$ cat src/rtl/mem_port_arbiter.sv
// Two-requester arbiter sharing one single-port 1024x32 memory between the
// data port (m0) and the instruction-fetch port (m1). m0 has fixed priority;
// an aging counter lets m1 override after MAX_WAIT consecutive denied cycles.
// Read data returns one cycle after grant, routed back to the granted port.
module mem_port_arbiter #(
  parameter int unsigned MAX_WAIT = 4,
  parameter int unsigned WAIT_W   = 4
) (
  input  logic        clk,
  input  logic        rst,
  input  logic        m0_req,
  input  logic        m0_wen,
  input  logic [31:0] m0_addr,
  input  logic [31:0] m0_wdata,
  output logic        m0_gnt,
  output logic        m0_rvalid,
  output logic [31:0] m0_rdata,
  input  logic        m1_req,
  input  logic        m1_wen,
  input  logic [31:0] m1_addr,
  input  logic [31:0] m1_wdata,
  output logic        m1_gnt,
  output logic        m1_rvalid,
  output logic [31:0] m1_rdata,
  output logic        mem_cen,
  output logic        mem_wen,
  output logic [31:0] mem_a,
  output logic [31:0] mem_d,
  input  logic [31:0] mem_q
);

  typedef enum logic {
    SEL_M0 = 1'b0,
    SEL_M1 = 1'b1
  } sel_e;

  localparam logic [WAIT_W-1:0] LP_MAX_WAIT = WAIT_W'(MAX_WAIT);

  logic [WAIT_W-1:0] r_wait_cnt;
  sel_e              r_rsel;
  logic              r_rvalid;

  logic              w_aged;
  logic              w_m0_win;
  logic              w_m1_win;
  logic [WAIT_W-1:0] w_wait_nxt;

  // Winner selection; all grants are suppressed while reset is held.
  always_comb begin
    w_aged   = (r_wait_cnt == LP_MAX_WAIT);
    w_m1_win = 1'b0;
    w_m0_win = 1'b0;
    if (!rst) begin
      w_m1_win = m1_req && (!m0_req || w_aged);
      w_m0_win = m0_req && !w_m1_win;
    end
  end

  // Drive the memory command from the winner, zeros when idle.
  always_comb begin
    m0_gnt  = w_m0_win;
    m1_gnt  = w_m1_win;
    mem_cen = 1'b0;
    mem_wen = 1'b0;
    mem_a   = '0;
    mem_d   = '0;
    if (w_m1_win) begin
      mem_cen = 1'b1;
      mem_wen = m1_wen;
      mem_a   = m1_addr;
      mem_d   = m1_wdata;
    end else if (w_m0_win) begin
      mem_cen = 1'b1;
      mem_wen = m0_wen;
      mem_a   = m0_addr;
      mem_d   = m0_wdata;
    end
  end

  // Aging counter next value: cleared on m1 grant or when m1 is idle,
  // otherwise counts denied cycles up to MAX_WAIT.
  always_comb begin
    w_wait_nxt = '0;
    if (m1_req && !w_m1_win) begin
      if (r_wait_cnt == LP_MAX_WAIT) begin
        w_wait_nxt = r_wait_cnt;
      end else begin
        w_wait_nxt = r_wait_cnt + 1'b1;
      end
    end
  end

  // Aging state and response pipeline; reset drops any in-flight response.
  always_ff @(posedge clk or posedge rst) begin
    if (rst) begin
      r_wait_cnt <= '0;
      r_rsel     <= SEL_M0;
      r_rvalid   <= 1'b0;
    end else begin
      r_wait_cnt <= w_wait_nxt;
      r_rvalid   <= mem_cen & ~mem_wen;
      r_rsel     <= w_m1_win ? SEL_M1 : SEL_M0;
    end
  end

  // Route the memory read data to the port that was granted last cycle.
  always_comb begin
    m0_rvalid = r_rvalid && (r_rsel == SEL_M0);
    m1_rvalid = r_rvalid && (r_rsel == SEL_M1);
    m0_rdata  = '0;
    m1_rdata  = '0;
    if (!rst) begin
      if (r_rsel == SEL_M1) begin
        m1_rdata = mem_q;
      end else begin
        m0_rdata = mem_q;
      end
    end
  end

endmodule
$ cat config.mk
export PLATFORM = asap7
export DESIGN_NAME = mem_port_arbiter
export DESIGN_NICKNAME = d
export VERILOG_FILES = /design/src/rtl/mem_port_arbiter.sv
export SDC_FILE = /design/constraint.sdc
export NUM_CORES = 1
export LEC_CHECK = 0
export BUFFER_PORTS_ARGS = -buffer_cell BUFx2_ASAP7_75t_R
export CAP_MARGIN = 40
export CORE_ASPECT_RATIO = 0.9
export CORE_UTILIZATION = 33
export CORNER = TC
export CTS_BUF_LIST = BUFx8_ASAP7_75t_R BUFx16f_ASAP7_75t_R
export CTS_CLUSTER_DIAMETER = 15
export DETAILED_ROUTE_END_ITERATION = 6
export GPL_ROUTABILITY_DRIVEN = 0
export PLACE_DENSITY = 0.8
export RECOVER_POWER = 100
export SLEW_MARGIN = 20
export SYNTH_ARGS = -nofsm -noshare
export SYNTH_HDL_FRONTEND = slang
export SYNTH_SLANG_ARGS = --single-unit
$ cat constraint.sdc
# times in ps, capacitances in fF
create_clock -name clk -period 211 [get_ports clk]
set_clock_uncertainty 5 [all_clocks]
set_input_delay 0 -clock clk [delete_from_list [all_inputs] [get_ports clk]]
set_output_delay 0 -clock clk [all_outputs]
set_load 5 [all_outputs]
==> results of run 1 <==
layout make-up:
cell class	instances	area [µm²]
clock buffer	3	0.5249
fill	427	28.20
inverter	8	0.3645
multi-input combinational	282	28.01
sequential	6	2.274
tap	68	1.983
tie	6	0.2624
timing repair buffer	330	34.06
repair_timing:
item                                    in CTS  in global routing
gates cloned                                 2                  7
resized for setup                          163                233
hold buffers                                 2                  0
pin swaps                                    5                 38
endpoints found under the setup margin     102                136
setup buffers                                2                  1
endpoints found under the hold margin        7                  0
worst paths after layout:
kind	end	slack, ps	start
max	mem_d[24]	-76	r_wait_cnt[3]
min	r_rvalid	4	m0_wen
max reg2reg	r_wait_cnt[2]	-22	r_wait_cnt[3]
min reg2reg	r_wait_cnt[1]	76	r_wait_cnt[0]
max in group asynchronous	r_wait_cnt[1]	138	rst
min in group asynchronous	r_wait_cnt[2]	28	rst
worst max-delay path, stage by stage, from the launching register on:
cell and delay, ps:
DFFASRHQNx1 63, AND2x2 27, AO31x2 40, BUFx12f 30, AND3x1 30, OA21x2 25
BUFx6f 19
sequential cells by signal, summed over array words and instances, names as in the netlist:
name        cells
r_wait_cnt      4
r_rvalid        1
r_rsel          1
Yosys cell counts (2+ instances only):
cell type      n  area [µm²]
AND2x2        35       3.062
AND3x1       165       14.43
BUFx2         39       2.843
BUFx3          4      0.3499
BUFx6f         5      0.7290
DFFASRHQNx1    6       2.274
INVx1          7      0.3062
NAND2x1        2      0.1750
NOR2x1         3      0.2624
OA21x2        69       7.042
routing by layer:
metal  wire length (µm)  track usage, %  part of all wire (%)  vias up
M1                    -               -                     -     1799
M2                  488           21.33                    31     2392
M3                  688           21.14                    44      487
M4                  285           8.331                    18      132
M5                  115           5.227                   7.3        2
M6                    0               0                     0        2
M7                    0               0                     0        -
report_power, final:
part           switching (mW)  internal (mW)  leakage (nW)  total, mW
logic                   0.160          0.181          86.0      0.341
clock network          0.0127         0.0478         0.716     0.0606
registers             0.00127         0.0231         0.903     0.0243
through the flow:
step	worst slack [ps]	TNS, ps
after floorplan	-24.74	-1236
after global routing	-82.95	-5722
final	-76.42	-4978
after detailed placement	-33.81	-1919
after CTS	-72.84	-5183
after global placement	-31.94	-1793
kinds of logic (layout without fill, tap and decap cells):
kind of cell / count (synthesis) / count (layout) / share of synthesized area (%)
compound gates: 73 / 73 / 23.38
xor+xnor: 1 / 1 / 0.4917
buf+inv: 56 / 341 / 13.14
flops: 6 / 6 / 6.974
other cells: 1 / 6 / 0.1341
simple gates: 208 / 208 / 55.88
==> results.txt, run 1 <==
Status = complete, but fails checks
Failing checks = negative setup slack
Yosys cell types = 20
TritonCTS clock tree = built
Post-Synthesis Cell Area = 32.62 µm²
Final setup margin = -76.42 ps
Total track usage = 11.33%
Post-synth ARST share = 100.0%
R2r worst-path depth = 5
HPWL Detailed = 1124 µm
Crit end category = primary output
Pwr per Cell Area = 6317 nW/µm²
Post-Synthesis Cells = 345
Slew HR = 64.93%
WL/cell = 2.243 µm
Area grow syn2layout = 106.9%
Vias in the first global route = 4477
Vias/cell = 6.848
Routed vias = 4814
#FFs+latches synth = 6
Primary FF master, synth = DFFASRHQNx1
Core Util, Final = 70.53%
Initial Utilization = 34.09%
Chip Height = 11.43 µm
Core area = 95.67 µm²
First-pass iteration count of the detailed router = 3
Hold depth = 4
Max rail drop VDD = 3055 µV
Total CTS buffers = 3
Finished Cell Area = 67.48 µm²
CP Class = flop to primary output
Die area = 142.6 µm²
F_max = 3479 MHz
Hold Fails Final Rpt = 0
Clk Latency, worst-skew pair = 41 ps
CP arrival = 282 ps
Sink Count = 6
H-tree depth = 1
Data required time at the worst endpoint = 206 ps
Final cycle utilization of the critical path = 136.2%
Layout Nets = 803
Post-layout min period = 287.4 ps
Min Hold Slack = 4.257 ps
Port bufs = 299
RSZ-0062 raised after global routing = yes
1st-iter DRT viols = 125
Share of post-route cells with drive strength above 1 = 69.76%
Root buf cell = BUFx8
Max_cap viols = 0
Area after DPL = 54.85 µm²
Drt drc = 0
Tot Pwr = 0.4262 mW
Num rows = 34
I/O pin cnt = 300
Leakage = 87.62 nW
Commonest non-fill, non-tap cell in the layout = BUFx2
Antenna cells = 0
Inst Count DP = 686
GRT overflow = 0
Final wirelength = 1577 µm
First-pass GRT wire length = 2145 µm
Longest Clk Path Bufs = 2
Warnings, synthesis = 1
Largest net degree at the start of global routing = 71
Worst Hold Class = input pin to flop
CTS clk-pin slew, worst paths = 9 ps
Slew Limit Fails = 0
Seq/Total Area, Yosys = 6.974%
Least-Margin Pin Slew = 112.2 ps
Commonest non-fill, non-tap cells in the layout = BUFx2 (172), AND3x1 (163), BUFx6f (111)
Critical path peak fanout = 28
Die Width = 12.48 µm
Mapped Avg Cell Area = 0.09454 µm²
Critical Path Start Type = flop
Final setup viols = 122
DRT antenna net count = 0
Post-Layout Cell Count = 703
Note: power is estimated with default switching activity, not from simulation.
==> run 2, diff against run 1 <==
--- a/config.mk
+++ b/config.mk
@@ -14,7 +14,7 @@
 export CTS_CLUSTER_DIAMETER = 15
 export DETAILED_ROUTE_END_ITERATION = 6
 export GPL_ROUTABILITY_DRIVEN = 0
-export PLACE_DENSITY = 0.8
+export PLACE_DENSITY = 0.86
 export RECOVER_POWER = 100
 export SLEW_MARGIN = 20
 export SYNTH_ARGS = -nofsm -noshare
==> run 2 against run 1 <==
The flow still finishes with violations (negative setup slack). Die area stayed put. Sequential share of layout area hardly changed. Maximum frequency down 3.4%. Via count is 2.1% higher. Global-route usage rose by 0.99 points. Wire length is 5.9% higher. Core utilization fell by 0.26 points. Final cell count is 1.3% higher. Clock-buffer cell count unchanged. Critical endpoint is now mem_d[28]. Largest power group unchanged.
==> results.txt, run 2 (synthesized netlist as in run 1, its figures left out) <==
Vias in the first global route = 4604
Core area = 95.67 µm²
Min Hold Slack = 4.474 ps
Register area = 2.274 µm²
Max_cap viols = 0
Chip Height = 11.43 µm
Area after DPL = 54.73 µm²
TritonCTS clock tree = built
Largest register FFs = 4
Total track usage = 12.32%
Area grow syn2layout = 106.1%
Initial Utilization = 34.09%
Port bufs = 299
Footprint of the multi-input gates = 27.32 µm²
Failing checks = negative setup slack
Commonest non-fill, non-tap cells in the layout = BUFx2 (182), AND3x1 (163), BUFx6f (101)
Worst Hold Class = input pin to flop
Data required time at the worst endpoint = 206 ps
Core Util, Final = 70.27%
Biggest register = r_wait_cnt
H-tree depth = 1
Biggest regs = r_wait_cnt x4, r_rsel x1, r_rvalid x1
Critical path peak fanout = 25
F_max = 3362 MHz
Antenna cells = 0
First-pass iteration count of the detailed router = 4
Critical Path Start Type = flop
Layout Nets = 812
Finished Cell Area = 67.23 µm²
Routed vias = 4916
Longest Clk Path Bufs = 2
Slew Limit Fails = 0
Clk Latency, worst-skew pair = 41 ps
Least-Margin Pin Slew = 119.7 ps
M4 WL = 266 µm
Die area = 142.6 µm²
Share of post-route cells with drive strength above 1 = 70.65%
Die Width = 12.48 µm
Drt drc = 0
Total CTS buffers = 3
HPWL Detailed = 1130 µm
Max rail drop VDD = 4134 µV
Final setup margin = -86.46 ps
Sink Count = 6
Vias/cell = 6.904
Num rows = 34
M3 WL post-DR = 760 µm
Final wirelength = 1670 µm
Root buf cell = BUFx8
Status = complete, but fails checks
First-pass GRT wire length = 2291 µm
1st-iter DRT viols = 70
Slew HR = 62.58%
I/O pin cnt = 300
Largest net degree at the start of global routing = 71
WL/cell = 2.346 µm
DRT antenna net count = 0
RSZ-0062 raised after global routing = yes
Post-layout min period = 297.5 ps
Fill cells = 468
CTS clk-pin slew, worst paths = 9 ps
Final setup viols = 121
WL M2 = 501 µm
CP Class = flop to primary output
Crit end category = primary output
GRT overflow = 0
Commonest non-fill, non-tap cell in the layout = BUFx2
Hold Fails Final Rpt = 0
Final cycle utilization of the critical path = 141.0%
CP arrival = 292 ps
Leakage = 86.88 nW
Pwr per Cell Area = 6304 nW/µm²
-- run 2: repair_timing --
item,4_1_cts,5_1_grt
setup buffers,4,6
hold buffers,1,0
gates resized for setup,210,154
endpoints found under the setup margin,136,137
gates cloned,6,8
pin swaps,6,42
endpoints found under the hold margin,6,0
-- run 2: per-layer routing --
layer	vias to the layer above	part of all wire [%]	global-route usage [%]
M1	1817	-	-
M2	2422	30	24.13
M3	526	46	22.92
M4	151	16	7.532
M5	0	8.4	6.278
M6	0	0	0
M7	-	0	0
-- run 2: metrics by stage --
stage	instances	power, mW	TNS, ps	setup WS [ps]
floorplan	350	0.2031	-1236	-24.74
global placement	686	0.2994	-1986	-34.80
detailed placement	686	0.3022	-2227	-37.21
CTS	700	0.3994	-5271	-76.41
global route	712	0.4368	-6739	-89.74
finish	712	0.4238	-6132	-86.46
-- run 2: final cells by class --
class | instances | share of cell area [%]
inverters | 8 | 0.5422
clock buffers | 3 | 0.7807
multi-input cells | 282 | 40.64
repair buffers | 339 | 51.31
flip-flops and latches | 6 | 3.383
tie cells | 6 | 0.3904
well taps | 68 | 2.949
-- run 2: critical path, cell delays in order, from the launching register on --
cell	delay [ps]
DFFASRHQNx1	64
NAND2x1	15
OR4x2	59
BUFx6f	34
AND3x1	23
OA21x2	23
BUFx2	27
-- run 2: path summary, 6_finish.rpt --
| path | slack, ps | depth (start not counted) | from | endpoint |
|---|---|---|---|---|
| max | -86 | 6 | r_wait_cnt[1] | mem_d[28] |
| min | 4 | 4 | m1_wen | r_rvalid |
| max reg2reg | -37 | 5 | r_wait_cnt[1] | r_rvalid |
| min reg2reg | 75 | 2 | r_wait_cnt[0] | r_wait_cnt[1] |
| max in group asynchronous | 128 | 4 | rst | r_rsel |
| min in group asynchronous | 37 | 4 | rst | r_wait_cnt[0] |
-- run 2: report_power, final --
group | switching [mW] | internal [mW]
sequential | 0.00134 | 0.0231
combinational | 0.160 | 0.178
clock | 0.0135 | 0.0478
==> run 3, diff against run 2 <==
--- a/config.mk
+++ b/config.mk
@@ -5,16 +5,16 @@
 export SDC_FILE = /design/constraint.sdc
 export NUM_CORES = 1
 export LEC_CHECK = 0
-export BUFFER_PORTS_ARGS = -buffer_cell BUFx2_ASAP7_75t_R
 export CAP_MARGIN = 40
 export CORE_ASPECT_RATIO = 0.9
-export CORE_UTILIZATION = 33
+export CORE_UTILIZATION = 50
 export CORNER = TC
 export CTS_BUF_LIST = BUFx8_ASAP7_75t_R BUFx16f_ASAP7_75t_R
 export CTS_CLUSTER_DIAMETER = 15
 export DETAILED_ROUTE_END_ITERATION = 6
+export DONT_BUFFER_PORTS = 1
 export GPL_ROUTABILITY_DRIVEN = 0
-export PLACE_DENSITY = 0.86
+export PLACE_DENSITY = 0.76
 export RECOVER_POWER = 100
 export SLEW_MARGIN = 20
 export SYNTH_ARGS = -nofsm -noshare
==> constraint.sdc (replaced) <==
# times in ps, capacitances in fF
create_clock -name clk -period 270 [get_ports clk]
set_clock_uncertainty 5 [all_clocks]
set_input_delay 0 -clock clk [delete_from_list [all_inputs] [get_ports clk]]
set_output_delay 0 -clock clk [all_outputs]
set_load 5 [all_outputs]
==> run 3 against run 2 <==
The run still ends with negative setup slack unresolved. Flip-flop and latch count unchanged. Power decreased by 52%. Final cell count decreased by 46%. Wire length decreased by 34%. Sequential share of layout area increased by 3.4 points. Setup slack improved by 78 ps. Sequential power decreased by 22%. Register-to-register slack improved by 52 ps. Critical path depth decreased by 1. First-iteration DRC count increased by 69%. Non-clock buffer count decreased by 313. Critical endpoint is now mem_a[21]. Largest cell class is now multi-input combinational cells.
==> results.txt, run 3 (synthesized netlist as in run 1, its figures left out) <==
Largest register FFs = 4
H-tree depth = 1
HPWL Detailed = 843.1 µm
Sink Count = 6
Post-Place Worst Slack = 22.60 ps
Routed vias = 3409
Num rows = 28
Hold Fails Final Rpt = 0
Worst-path cell chain = NAND2x1 > OR4x2 > BUFx12 > AND3x1 > OA21x2
Chip Height = 9.662 µm
1st-iter DRT viols = 118
Biggest regs = r_wait_cnt x4, r_rsel x1, r_rvalid x1
Drt drc = 0
Max_cap viols = 0
Die Width = 10.51 µm
Worst Path Buf+Inv = 1
Area grow syn2layout = 3.310%
Finished Cell Area = 33.69 µm²
Initial Utilization = 50.89%
F_max = 3597 MHz
Vias/cell = 8.809
Area after DPL = 31.58 µm²
M3 WL post-DR = 415 µm
Slew Limit Fails = 0
Die area = 101.6 µm²
Post-layout min period = 278.0 ps
Antenna cells = 0
Critical Path Start Type = flop
Crit end category = primary output
Total CTS buffers = 3
Final cycle utilization of the critical path = 103.0%
Pwr per Cell Area = 6022 nW/µm²
GRT overflow = 0
First-pass iteration count of the detailed router = 4
Final setup viols = 48
Fill cells = 364
Layout Nets = 499
WL M2 = 290 µm
Data required time at the worst endpoint = 265 ps
Delay-heaviest family, CP = simple AND/OR/NAND/NOR gates
Least-Margin Pin Slew = 119.5 ps
CP Class = flop to primary output
First-pass GRT wire length = 1524 µm
Vias in the first global route = 3100
CP arrival = 273 ps
I/O pin cnt = 300
Clk Latency, worst-skew pair = 41 ps
DRT antenna net count = 0
Total track usage = 11.54%
Final wirelength = 1097 µm
Root buf cell = BUFx8
Status = complete, but fails checks
Max incr delay on CP = 64 ps
Failing checks = negative setup slack
Slew HR = 62.66%
RSZ-0062 raised after global routing = yes
Commonest non-fill, non-tap cells in the layout = AND3x1 (165), OA21x2 (69), AND2x2 (35)
Setup Total Neg Slack = -190.5 ps
Leakage = 32.02 nW
Max rail drop VDD = 2159 µV
Inst Count DP = 367
M4 WL = 245 µm
Longest Clk Path Bufs = 2
Worst Hold Class = input pin to flop
Biggest register = r_wait_cnt
CTS clk-pin slew, worst paths = 9 ps
CP max stage cell = DFFASRHQNx1
Port bufs = 0
Final setup margin = -8.046 ps
Post-Layout Cell Count = 387
TritonCTS clock tree = built
Critical path peak fanout = 17
Commonest non-fill, non-tap cell in the layout = AND3x1
Share of post-route cells with drive strength above 1 = 41.69%
WL/cell = 2.835 µm
Core area = 64.09 µm²
Largest net degree at the start of global routing = 71
[run 3: cell types whose count changed in the layout (fill, tap and decap cells not counted), sizes merged]
cell	change
BUF	-313
[run 3: worst min-delay path, cell delays in order]
cell and delay (ps):
INVx1 3, AO32x1 21, BUFx2 17, AND2x2 18
[run 3: power breakdown]
part	internal (mW)	total [mW]	leakage [nW]	switching [mW]
clock	0.0374	0.0480	0.716	0.0106
combinational	0.0506	0.136	30.4	0.0853
sequential	0.0180	0.0190	0.903	0.000957
total	0.106	0.203	32.0	0.0968
[run 3: per-stage QoR]
stage          hold WS (ps)  power [mW]  util [%]
6_report              1.398      0.2029     52.57
2_1_floorplan         20.27      0.1577         -
3_3_place_gp         -11.58      0.1499     49.27
4_1_cts              0.5920      0.2033     51.96
5_1_grt               2.973      0.2089     52.57
3_5_place_dp         -11.43      0.1508     49.27
[run 3: cell type report]
cell class	count	area, µm²	share of cell area [%]
multi-input cells	282	26.03	77.24
repair buffers	26	2.610	7.746
flip-flops and latches	6	2.274	6.750
well taps	56	1.633	4.846
clock buffers	3	0.5249	1.558
inverters	8	0.3645	1.082
tie cells	6	0.2624	0.7789
[run 3: timing repair]
action | CTS | global route
gates resized for setup | 5 | 5
endpoints found under the setup margin | 67 | 65
endpoints found under the hold margin | 12 | 0
pin swaps | 1 | 1
setup buffers | 3 | 1
hold buffers | 10 | 0
gates cloned | 1 | 2
[run 3: path summary, 6_finish.rpt]
path,endpoint,startpoint,slack [ps],cells after the start
max,mem_a[21],r_wait_cnt[3],-8,5
min,r_rvalid,m0_wen,1,4
max reg2reg,r_rvalid,r_wait_cnt[3],15,6
min reg2reg,r_wait_cnt[1],r_wait_cnt[0],75,2
max in group asynchronous,r_wait_cnt[2],rst,186,4
min in group asynchronous,r_rsel,rst,22,4
[run 3: routing by layer]
metal | up-vias | GRT usage (%) | part of all wire [%]
M1 | 1191 | - | -
M6 | 0 | 0 | 0
M5 | 0 | 7.319 | 13
M3 | 486 | 18.44 | 38
M4 | 166 | 10.90 | 22
M2 | 1566 | 21.14 | 26
M7 | - | 0 | 0
